[src/rtl/reset_sequencer_pkg.sv]
// Shared types and constants for the reset sequencer: FSM encoding, default timing, stage indices.
package reset_seq_pkg;

  typedef enum logic [1:0] {
    DELAY    = 2'd0,
    WAIT_RDY = 2'd1,
    DONE     = 2'd2
  } seq_state_e;

  localparam int unsigned DEF_STAGE_DELAY    = 1200;
  localparam int unsigned DEF_TIMEOUT_CYCLES = 120000;

  localparam int unsigned STG_ADC = 0;
  localparam int unsigned STG_BUF = 1;
  localparam int unsigned STG_VGA = 2;

  // Bits needed for a counter that runs 0 .. span-1, span being the longest interval it must time.
  function automatic int unsigned cnt_width(input int unsigned delay,
                                            input int unsigned timeout,
                                            input bit          timeout_en);
    int unsigned span;
    span = (timeout_en && timeout > delay) ? timeout : delay;
    return (span <= 1) ? 1 : $clog2(span);
  endfunction

endpackage

[src/rtl/reset_sequencer_sync_2ff.sv]
// Two-flop synchroniser bank for asynchronous level inputs; clears to 0 on async active-low reset.
module sync_2ff #(
  parameter int unsigned WIDTH = 1
) (
  input  logic             clk_i,
  input  logic             resetn_i,
  input  logic [WIDTH-1:0] d_i,
  output logic [WIDTH-1:0] q_o
);

  logic [WIDTH-1:0] meta_q;
  logic [WIDTH-1:0] sync_q;

  always_ff @(posedge clk_i or negedge resetn_i) begin
    if (!resetn_i) begin
      meta_q <= '0;
      sync_q <= '0;
    end else begin
      meta_q <= d_i;
      sync_q <= meta_q;
    end
  end

  assign q_o = sync_q;

endmodule

[src/rtl/reset_sequencer.sv]
// Releases per-domain resets in order with a programmable delay and a ready handshake per stage.
// Optional ready timeout with sticky flag is enabled by defining RESET_SEQ_TIMEOUT_EN.
module reset_sequencer
  import reset_seq_pkg::*;
#(
  parameter int unsigned N_STAGES       = 3,
  parameter int unsigned STAGE_DELAY    = DEF_STAGE_DELAY,
  parameter int unsigned TIMEOUT_CYCLES = DEF_TIMEOUT_CYCLES,
  parameter int unsigned CNT_W          = 17
) (
  input  logic                clk_i,
  input  logic                resetn_i,
  input  logic [N_STAGES-1:0] stage_ready_i,
  output logic [N_STAGES-1:0] stage_rstn_o,
  output logic [2:0]          stage_idx_o,
  output logic                seq_done_o,
  output logic                seq_timeout_o
);

`ifdef RESET_SEQ_TIMEOUT_EN
  localparam int unsigned CW = CNT_W;
  localparam logic [CW-1:0] TIMEOUT_LAST = CW'(TIMEOUT_CYCLES - 1);
`else
  localparam int unsigned CW_MIN = cnt_width(STAGE_DELAY, TIMEOUT_CYCLES, 1'b0);
  localparam int unsigned CW     = (CW_MIN < CNT_W) ? CW_MIN : CNT_W;
`endif
  localparam logic [CW-1:0] DELAY_LAST = CW'(STAGE_DELAY - 1);
  localparam logic [2:0]    IDX_LAST   = 3'(N_STAGES - 1);

  seq_state_e          state_q, state_d;
  logic [CW-1:0]       cnt_q, cnt_d;
  logic [2:0]          idx_q, idx_d;
  logic [N_STAGES-1:0] rstn_q, rstn_d;
  logic                done_q, done_d;
  logic [N_STAGES-1:0] rdy_sync;
  logic [N_STAGES-1:0] stage_sel;
  logic                stage_rdy;
  logic                stage_go;

  sync_2ff #(.WIDTH(N_STAGES)) u_rdy_sync (
    .clk_i    (clk_i),
    .resetn_i (resetn_i),
    .d_i      (stage_ready_i),
    .q_o      (rdy_sync)
  );

  assign stage_sel = N_STAGES'(1) << idx_q;
  assign stage_rdy = |(rdy_sync & stage_sel);

`ifdef RESET_SEQ_TIMEOUT_EN
  logic tout_q, tout_d;
`endif

  always_comb begin
    state_d  = state_q;
    cnt_d    = cnt_q;
    idx_d    = idx_q;
    rstn_d   = rstn_q;
    done_d   = done_q;
    stage_go = 1'b0;
`ifdef RESET_SEQ_TIMEOUT_EN
    tout_d   = tout_q;
`endif
    case (state_q)
      DELAY: begin
        if (cnt_q == DELAY_LAST) begin
          rstn_d  = rstn_q | stage_sel;
          cnt_d   = '0;
          state_d = WAIT_RDY;
        end else begin
          cnt_d = cnt_q + 1'b1;
        end
      end
      WAIT_RDY: begin
        stage_go = stage_rdy;
`ifdef RESET_SEQ_TIMEOUT_EN
        // Ready on the expiry cycle wins, so the flag is only raised when ready is absent.
        if (!stage_rdy) begin
          if (cnt_q == TIMEOUT_LAST) begin
            tout_d   = 1'b1;
            stage_go = 1'b1;
          end else begin
            cnt_d = cnt_q + 1'b1;
          end
        end
`endif
        if (stage_go) begin
          if (idx_q == IDX_LAST) begin
            state_d = DONE;
            done_d  = 1'b1;
          end else begin
            idx_d   = idx_q + 3'd1;
            cnt_d   = '0;
            state_d = DELAY;
          end
        end
      end
      default: begin
      end
    endcase
  end

  always_ff @(posedge clk_i or negedge resetn_i) begin
    if (!resetn_i) begin
      state_q <= DELAY;
      cnt_q   <= '0;
      idx_q   <= '0;
      rstn_q  <= '0;
      done_q  <= 1'b0;
    end else begin
      state_q <= state_d;
      cnt_q   <= cnt_d;
      idx_q   <= idx_d;
      rstn_q  <= rstn_d;
      done_q  <= done_d;
    end
  end

`ifdef RESET_SEQ_TIMEOUT_EN
  always_ff @(posedge clk_i or negedge resetn_i) begin
    if (!resetn_i) tout_q <= 1'b0;
    else           tout_q <= tout_d;
  end
  assign seq_timeout_o = tout_q;
`else
  assign seq_timeout_o = 1'b0;
`endif

  assign stage_rstn_o = rstn_q;
  assign stage_idx_o  = idx_q;
  assign seq_done_o   = done_q;

endmodule

[config.mk]
export PLATFORM = asap7
export DESIGN_NAME = reset_sequencer
export DESIGN_NICKNAME = d
export VERILOG_FILES = /design/src/rtl/reset_sequencer_pkg.sv /design/src/rtl/reset_sequencer_sync_2ff.sv /design/src/rtl/reset_sequencer.sv
export SDC_FILE = /design/constraint.sdc
export NUM_CORES = 1
export LEC_CHECK = 0
export BUFFER_PORTS_ARGS = -buffer_cell BUFx2_ASAP7_75t_R
export CELL_PAD_IN_SITES_DETAIL_PLACEMENT = 0
export CELL_PAD_IN_SITES_GLOBAL_PLACEMENT = 1
export CORE_MARGIN = 1.5
export CORE_UTILIZATION = 30
export CORNER = TC
export DETAILED_ROUTE_END_ITERATION = 12
export MAX_ROUTING_LAYER = M5
export PLACE_DENSITY = 0.63
export SYNTH_ARGS = -nofsm -noshare
export SYNTH_HDL_FRONTEND = slang
export SYNTH_SLANG_ARGS = --single-unit
[constraint.sdc]
# times in ps, capacitances in fF
create_clock -name clk_i -period 650 [get_ports clk_i]
set_input_delay 32.5 -clock clk_i [delete_from_list [all_inputs] [get_ports clk_i]]
set_output_delay 32.5 -clock clk_i [all_outputs]
set_load 1 [all_outputs]
==> run summary, run 1 <==
Worst setup EP type: flip-flop
Fin Hold WS: 5.49 ps
Register area share after synthesis: 55.6%
Largest net degree at the start of global routing: 27
Area after DPL: 21.0 µm²
Nets: 170
Outcome: finished, final reports clean
Layout cell share with drive strength beyond 1: 20.1%
Cell Count, Final, Fillers Out: 220
Worst Hold Class: in -> async
Inserted Clock Buffers: 3
Input/output buffers: 11
Warnings from Yosys: 1
Final Hold Fails: 0
Critical path peak fanout: 7
Place WS: 329 ps
Sum Neg Setup Slack: 0 ps
Setup-failing EPs final: 0
Setup CP Type: reg -> reg
Final Max Slew Viols: 0
H-tree depth: 1
First-pass GRT wire length: 465 µm
Tot Pwr: 0.0540 mW
TritonCTS clock tree: built
Critical Path AT: 359 ps
Max rail drop VDD: 0.00108 V
N_diodes: 0
Vias: 1159
DRT iter0 DRCs: 27
Number of fill cells: 277
Critical path startpoint category: flip-flop
M2 usage: 6.74%
Starting Density: 30.6%
Drt pass-1 iters: 2
Post-cts sizing count: 0
Tmin final: 326 ps
Die Width: 10.7 µm
DRC Markers: 0
Root buffer cell: BUFx2
CTS max path bufs: 2
Worst-Margin Slew: 114 ps
Die ar.: 114 µm²
Busiest grt layer: M2
Max cap viols: 0
WL M4: 18 µm
Req. time, crit path: 684 ps
Crit share post-route: 50.1%
Gate Count Post-Synth: 121
Max-slew headroom: 64.3%
Grt ovf: 0
Vias in the first global route: 1051
Clk_skew: 5.07 ps
F_max: 3.07 GHz
Total track usage: 4.23%
Area of the multi-input gates: 6.36 µm²
Die H: 10.7 µm
Power per standard cell area: 2480 nW/µm²
M2 WL: 116 µm
M3 usage: 6.50%
Via density: 5.27
Yosys reg bits: 26
Post-CTS setup buffers: 0
P_leak: 15.0 nW
Cell Area, Synth: 17.7 µm²
Row cnt: 28
I/O pin cnt: 13
Clock Pin Slew Worst Setup and Hold Paths: 45 ps
Final setup margin: 324 ps
Library cells used by synthesis: 23
Layout Utilization: 37.6%
Routed wl M3: 143 µm
ANT nets after route: 0
Clock latency on the worst-skew pair: 51 ps
RSZ-0062 raised after global routing: false
Synthesized area per cell: 0.147 µm²
Register area: 9.86 µm²
Area growth from synthesis to layout: 22.8%
Grt M4 use: 1.47%
HPWL after DPL: 213 µm
Sink Count: 26
Post-placement cell count: 209
Core Region: 58.0 µm²
Most frequent cells in the layout: INVx1, DFFASRHQNx1, TIEHIx1, BUFx2, NAND2x1
WL final: 288 µm
Hold buffers post-CTS: 7
Design Area, Final: 21.8 µm²
Avg WL per Cell: 1.31 µm
Gpl congestion: 0.592
-- metal layers --
layer  vias to the layer above  share of wire [%]
M7                           -                  0
M6                           0                  0
M5                           0                3.1
M4                           8                6.3
M3                          45                 50
M2                         648                 40
M1                         458                  -
-- layout make-up --
cell class / instances / share of cell area [%]
repair buffers: 18 / 6.03
clock buffers: 3 / 1.00
multi-input cells: 63 / 29.2
clock inverters: 1 / 0.335
inverters: 26 / 5.22
tie cells: 27 / 5.43
well taps: 56 / 7.50
flip-flops and latches: 26 / 45.3
-- power by group --
part	switching [mW]	internal, mW	leakage [nW]
logic	0.00249	0.00103	10.6
registers	0.000166	0.0302	4.11
clock network	0.0146	0.00548	0.281
-- cell families after synthesis --
logic type | share of synthesized area [%]
other | 0.493
XOR/XNOR | 0.905
AO/OA/AOI/OAI | 16.8
AND/OR/NAND/NOR | 18.2
buffers and inverters | 8.06
flip-flops | 55.6
-- synth_stat cells --
cell type / count / area [µm²]
OR4x1: 6 / 0.612
OR2x2: 2 / 0.175
OAI21x1: 8 / 0.933
BUFx2: 4 / 0.292
AO32x1: 4 / 0.467
AND3x1: 5 / 0.437
OA211x2: 2 / 0.233
OA21x2: 2 / 0.204
AO221x1: 1 / 0.146
AO21x1: 7 / 0.612
DFFASRHQNx1: 26 / 9.86
AND4x1: 1 / 0.102
TIEHIx1: 1 / 0.0437
INVx1: 26 / 1.14
AOI22x1: 1 / 0.146
OR3x1: 4 / 0.350
AOI21x1: 2 / 0.233
NOR2x1: 2 / 0.175
NAND2x1: 9 / 0.787
XNOR2x2: 1 / 0.160
OR5x1: 2 / 0.233
AND2x2: 4 / 0.350
TIELOx1: 1 / 0.0437
-- state kept, by name (all words and copies together) (netlist names) --
name	count
seq_done_o	1
cnt_q	11
stage_idx_o	3
stage_rstn_o	3
u_rdy_sync.meta_q	3
u_rdy_sync.q_o	3
state_q	2
-- worst paths after layout --
kind                       cells past startpoint  slack (ps)                           start                             end
max                                            5         324            cnt_q[0]$_DFFE_PN0P_     stage_rstn_o[0]$_DFFE_PN0P_
min                                            2           5                        resetn_i            cnt_q[7]$_DFFE_PN0P_
max reg2reg                                    5         324            cnt_q[0]$_DFFE_PN0P_     stage_rstn_o[0]$_DFFE_PN0P_
min reg2reg                                    1          45  u_rdy_sync.meta_q[2]$_DFF_PN0_     u_rdy_sync.q_o[2]$_DFF_PN0_
max in group asynchronous                      2         615                        resetn_i      stage_idx_o[1]$_DFFE_PN0P_
min in group clk_i                             3           6                stage_ready_i[2]  u_rdy_sync.meta_q[2]$_DFF_PN0_
-- critical path: stages (launching register included) --
cell and delay [ps]:
DFFASRHQNx1 90, OR4x1 61, OR5x1 51, OR4x1 52
OR2x2 37, OAI21x1 15
Power figures use the tool's default switching activity.
==> run 2: changes to the inputs <==
--- a/config.mk
+++ b/config.mk
@@ -5,6 +5,7 @@
 export SDC_FILE = /design/constraint.sdc
 export NUM_CORES = 1
 export LEC_CHECK = 0
+export ABC_AREA = 1
 export BUFFER_PORTS_ARGS = -buffer_cell BUFx2_ASAP7_75t_R
 export CELL_PAD_IN_SITES_DETAIL_PLACEMENT = 0
 export CELL_PAD_IN_SITES_GLOBAL_PLACEMENT = 1
@@ -13,7 +14,7 @@
 export CORNER = TC
 export DETAILED_ROUTE_END_ITERATION = 12
 export MAX_ROUTING_LAYER = M5
-export PLACE_DENSITY = 0.63
+export PLACE_DENSITY = 0.62
 export SYNTH_ARGS = -nofsm -noshare
 export SYNTH_HDL_FRONTEND = slang
 export SYNTH_SLANG_ARGS = --single-unit
==> constraint.sdc (replaced) <==
# times in ps, capacitances in fF
create_clock -name clk_i -period 340 [get_ports clk_i]
set_input_delay 17 -clock clk_i [delete_from_list [all_inputs] [get_ports clk_i]]
set_output_delay 17 -clock clk_i [all_outputs]
set_load 1 [all_outputs]
==> run 2 against run 1 <==
Register-to-register slack worse by 270 ps. Area after synthesis up 19%. Via count up 4.6%. Global-route usage up 0.12 points. Die area up 14%. Wire length up 11%. Largest power group unchanged.
==> run summary, run 2 <==
Outcome: finished, final reports clean
RSZ-0062 raised after global routing: false
Inserted Clock Buffers: 3
Via density: 4.87
Layout cell share with drive strength beyond 1: 24.9%
Area growth from synthesis to layout: 20.9%
Clock Pin Slew Worst Setup and Hold Paths: 45 ps
Post-synth top cells: DFFASRHQNx1, INVx1, OAI21x1, NAND2x1, NOR2x1
Sum Neg Setup Slack: 0 ps
Layout Utilization: 37.6%
Post-cts sizing count: 0
Gate Count Post-Synth: 140
Tmin final: 288 ps
Register area: 9.86 µm²
F_max: 3.47 GHz
Number of fill cells: 360
Max cap viols: 0
Tot Pwr: 0.105 mW
Root buffer cell: BUFx2
Setup-failing EPs final: 0
Row cnt: 30
Clk_skew: 5.08 ps
Most frequent cells in the layout: INVx1, DFFASRHQNx1, TIEHIx1, BUFx2, OAI21x1
Cell Area, Synth: 21.1 µm²
Area contributors post-synth: DFFASRHQNx1, OAI21x1, NAND2x1, NOR2x1, INVx1
Register area share after synthesis: 46.7%
ANT nets after route: 0
Worst setup EP type: flip-flop
R2R setup slack: 52 ps
Critical path startpoint category: flip-flop
Grt ovf: 0
Total track usage: 4.35%
Req. time, crit path: 373 ps
Core Region: 67.8 µm²
H-tree depth: 1
N_diodes: 0
DRC Markers: 0
Power per standard cell area: 4130 nW/µm²
Worst Reg2Reg Path Length in Cells: 6
Synthesized area per cell: 0.151 µm²
Die ar.: 130 µm²
Nets: 195
Max-slew headroom: 63.0%
Area after DPL: 24.4 µm²
Crit share post-route: 84.8%
Dominant synthesized flop cell: DFFASRHQNx1
CTS max path bufs: 2
Final Hold Fails: 0
Vias in the first global route: 1220
Most flops, register: cnt_q
Drt pass-1 iters: 2
Sink Count: 26
Die Width: 11.4 µm
Post-CTS setup buffers: 0
Final Max Slew Viols: 0
First-pass GRT wire length: 548 µm
TritonCTS clock tree: built
Fin Hold WS: 5.80 ps
Yosys reg bits: 26
Setup CP Type: reg -> reg
Design Area, Final: 25.5 µm²
Worst-Margin Slew: 118 ps
Die H: 11.4 µm
Input/output buffers: 11
Critical path peak fanout: 9
Vias: 1212
Synth area leader: DFFASRHQNx1
Max rail drop VDD: 0.00126 V
HPWL after DPL: 251 µm
Critical Path AT: 322 ps
P_leak: 18.6 nW
Reg-to-Reg Start: stage_idx_o[0]$_DFFE_PN0P_
Area of the multi-input gates: 9.45 µm²
Starting Density: 31.1%
Warnings from Yosys: 1
Gpl congestion: 0.524
Max reg flops: 11
R2R Path End: cnt_q[4]$_DFFE_PN0P_
Top-area cell type share of the netlist area: 46.7%
Async set or reset register ratio after synthesis: 100%
Hold buffers post-CTS: 11
Avg WL per Cell: 1.28 µm
WL final: 319 µm
DRT iter0 DRCs: 28
Clock latency on the worst-skew pair: 52 ps
Largest net degree at the start of global routing: 27
I/O pin cnt: 13
Worst Hold Class: in -> async
Library cells used by synthesis: 25
-- run 2: worst max path at each step --
stage                                     startpoint               endpoint
after floorplan           stage_idx_o[1]$_DFFE_PN0P_  cnt_q[10]$_DFFE_PN0P_
after global placement    stage_idx_o[0]$_DFFE_PN0P_   cnt_q[5]$_DFFE_PN0P_
after detailed placement  stage_idx_o[0]$_DFFE_PN0P_   cnt_q[4]$_DFFE_PN0P_
after CTS                 stage_idx_o[0]$_DFFE_PN0P_   cnt_q[4]$_DFFE_PN0P_
after global routing      stage_idx_o[0]$_DFFE_PN0P_   cnt_q[4]$_DFFE_PN0P_
final                     stage_idx_o[0]$_DFFE_PN0P_   cnt_q[4]$_DFFE_PN0P_
-- run 2: routing by layer --
layer	part of all wire [%]	global-route usage (%)	wire (µm)
M7	0	-	0
M5	4.4	1.51	14
M2	40	6.94	129
M6	0	-	0
M3	51	6.89	163
M4	3.4	0.921	11
-- run 2: power by group --
group | internal [mW] | switching [mW] | total [mW] | leakage (nW)
registers | 0.0578 | 0.000573 | 0.0583 | 4.11
clock network | 0.0105 | 0.0285 | 0.0390 | 0.281
logic | 0.00277 | 0.00524 | 0.00803 | 14.2
-- run 2: cell type report --
type                       count  area share (%)
clock buffer                   3           0.857
clock inverter                 1           0.286
inverter                      28            5.43
multi-input combinational     82            37.0
sequential                    26            38.6
tap                           60            6.86
tie                           27            4.63
timing repair buffer          22            6.29
-- run 2: per-stage QoR --
stage / instances / setup WS (ps)
detailed placement: 234 / 54.7
floorplan: 165 / 81.9
finish: 249 / 51.6
CTS: 249 / 51.3
global placement: 234 / 59.4
global route: 249 / 40.9
-- run 2: cell families (layout without fill, tap and decap cells) --
family | Yosys count | in the layout | share of synthesized area (%)
compound gates | 24 | 24 | 13.3
other cells | 2 | 27 | 0.414
buf+inv | 30 | 54 | 8.15
xor+xnor | 5 | 5 | 3.80
flops | 26 | 26 | 46.7
simple gates | 53 | 53 | 27.7
-- run 2: worst max-delay path, stage by stage (launching register included) --
cell	delay, ps
DFFASRHQNx1	111
INVx8	18
NOR3x2	22
NOR2x2	13
AOI21x1	58
INVx5	26
OAI21x1	17
==> run 3: changes to the inputs <==
--- a/config.mk
+++ b/config.mk
@@ -5,7 +5,7 @@
 export SDC_FILE = /design/constraint.sdc
 export NUM_CORES = 1
 export LEC_CHECK = 0
-export ABC_AREA = 1
+export ABC_AREA = 0
 export BUFFER_PORTS_ARGS = -buffer_cell BUFx2_ASAP7_75t_R
 export CELL_PAD_IN_SITES_DETAIL_PLACEMENT = 0
 export CELL_PAD_IN_SITES_GLOBAL_PLACEMENT = 1
@@ -14,7 +14,7 @@
 export CORNER = TC
 export DETAILED_ROUTE_END_ITERATION = 12
 export MAX_ROUTING_LAYER = M5
-export PLACE_DENSITY = 0.62
+export PLACE_DENSITY = 0.63
 export SYNTH_ARGS = -nofsm -noshare
 export SYNTH_HDL_FRONTEND = slang
 export SYNTH_SLANG_ARGS = --single-unit
==> constraint.sdc (replaced) <==
# times in ps, capacitances in fF
create_clock -name clk_i -period 280 [get_ports clk_i]
set_input_delay 14 -clock clk_i [delete_from_list [all_inputs] [get_ports clk_i]]
set_output_delay 14 -clock clk_i [all_outputs]
set_load 1 [all_outputs]
==> run 3 against run 2 <==
Global-route usage grew 0.26 points. Maximum frequency increased by 6.2%. Die area is 12% lower. First-iteration DRC count fell by 3.6%. Final cell count shrank 6.8%. Count of clock-buffer cells in the layout unchanged.
==> run summary, run 3 (synthesized netlist as in run 1, its figures left out) <==
Slowest stage delay, CP: 73 ps
Clk_skew: 4.90 ps
Clock Pin Slew Worst Setup and Hold Paths: 46 ps
Setup CP Type: reg -> reg
Final Hold Fails: 0
Final Max Slew Viols: 0
Design Area, Final: 22.8 µm²
Critical Path AT: 305 ps
Max rail drop VDD: 0.00147 V
Power per standard cell area: 5570 nW/µm²
Most frequent cells in the layout: INVx1, DFFASRHQNx1, TIEHIx1, BUFx2, NAND2x1
First-pass GRT wire length: 527 µm
F_max: 3.68 GHz
Clock latency on the worst-skew pair: 52 ps
Req. time, crit path: 313 ps
DRC Markers: 0
M2 usage: 7.31%
Crit-path slowest cell: DFFASRHQNx1
RSZ-0062 raised after global routing: false
Number of fill cells: 283
P_leak: 17.0 nW
Tot Pwr: 0.127 mW
Input/output buffers: 11
Reg-to-Reg Start: cnt_q[2]$_DFFE_PN0P_
Crit share post-route: 97.0%
Row cnt: 28
Worst Hold Class: in -> async
Place WS: 12.4 ps
Drt pass-1 iters: 2
Grt M4 use: 1.36%
Total track usage: 4.60%
Max cap viols: 0
Vias: 1259
Gpl congestion: 0.610
Critical path startpoint category: flip-flop
R2R Path End: state_q[0]$_DFFE_PN0P_
Inserted Clock Buffers: 3
Die ar.: 114 µm²
Largest net degree at the start of global routing: 27
M3 usage: 7.54%
Max-slew headroom: 64.2%
Setup-failing EPs final: 0
Via density: 5.43
Starting Density: 30.6%
ANT nets after route: 0
Avg WL per Cell: 1.31 µm
Die Width: 10.7 µm
CTS max path bufs: 2
Worst-Margin Slew: 114 ps
Critical path startpoint: cnt_q[2]$_DFFE_PN0P_
DRT iter0 DRCs: 27
Core Region: 58.0 µm²
Crit path cell chain: OR4x1, OR5x1, OR4x1, OR2x2, AOI21x1
Final setup margin: 8.51 ps
WL final: 304 µm
Outcome: finished, final reports clean
Worst setup EP type: flip-flop
TritonCTS clock tree: built
Vias in the first global route: 1208
H-tree depth: 1
Critical path peak fanout: 4
Most flops, register: cnt_q
Tmin final: 271 ps
Grt ovf: 0
Root buffer cell: BUFx2
Die H: 10.7 µm
Area growth from synthesis to layout: 28.4%
N_diodes: 0
Post-CTS setup buffers: 0
R2R setup slack: 9 ps
Worst Reg2Reg Path Length in Cells: 5
Area after DPL: 21.7 µm²
Most Frequent Cell on Critical Path: OR4x1
Sink Count: 26
Max reg flops: 11
HPWL after DPL: 231 µm
Busiest grt layer: M3
Nets: 182
Sum Neg Setup Slack: 0 ps
Layout cell share with drive strength beyond 1: 25.6%
I/O pin cnt: 13
## run 3: how the worst max path moves through the flow
stage                                  end  slack, ps
2_1_floorplan  stage_rstn_o[2]$_DFFE_PN0P_        -13
3_3_place_gp         cnt_q[10]$_DFFE_PN0P_         17
3_5_place_dp        state_q[0]$_DFFE_PN0P_         12
4_1_cts             state_q[0]$_DFFE_PN0P_          9
5_1_grt             state_q[0]$_DFFE_PN0P_          5
6_report            state_q[0]$_DFFE_PN0P_          9
## run 3: metal layers
| metal | wire length, µm | share of wire [%] |
|---|---|---|
| M2 | 117 | 38 |
| M3 | 160 | 53 |
| M4 | 17 | 5.6 |
| M5 | 8 | 2.6 |
| M6 | 0 | 0 |
| M7 | 0 | 0 |
## run 3: power by group
group	internal, mW	switching, mW
sequential	0.0701	0.000403
combinational	0.00310	0.00606
clock	0.0127	0.0344
total	0.0860	0.0409
## run 3: repair_timing
action / CTS / global route
resized for setup: 0 / 0
hold endpoints to repair: 29 / 0
hold buffers: 11 / 0
## run 3: cell type report
cell class	instances	area [µm²]	area share (%)
inverter	26	1.14	5.00
tap	56	1.63	7.17
clock buffer	3	0.219	0.961
timing repair buffer	30	2.30	10.1
clock inverter	1	0.0729	0.320
multi-input combinational	63	6.36	27.9
sequential	26	9.86	43.3
tie	27	1.18	5.19
## run 3: critical path: cells and delay by family (launching register included)
kind / cells / cell delay [ps]
and+or+nand+nor: 4 / 165
DFF: 1 / 73
AOI/OAI and AO/OA: 1 / 14
## run 3: per-stage QoR
step                      hold WS [ps]  instances  utilization, %
final                            0.661        232            39.3
after global routing             0.184        232            39.3
after CTS                         1.98        232            39.3
after detailed placement          19.6        217            37.4
after global placement            19.5        217            37.4
after floorplan                  -7.16        146               -
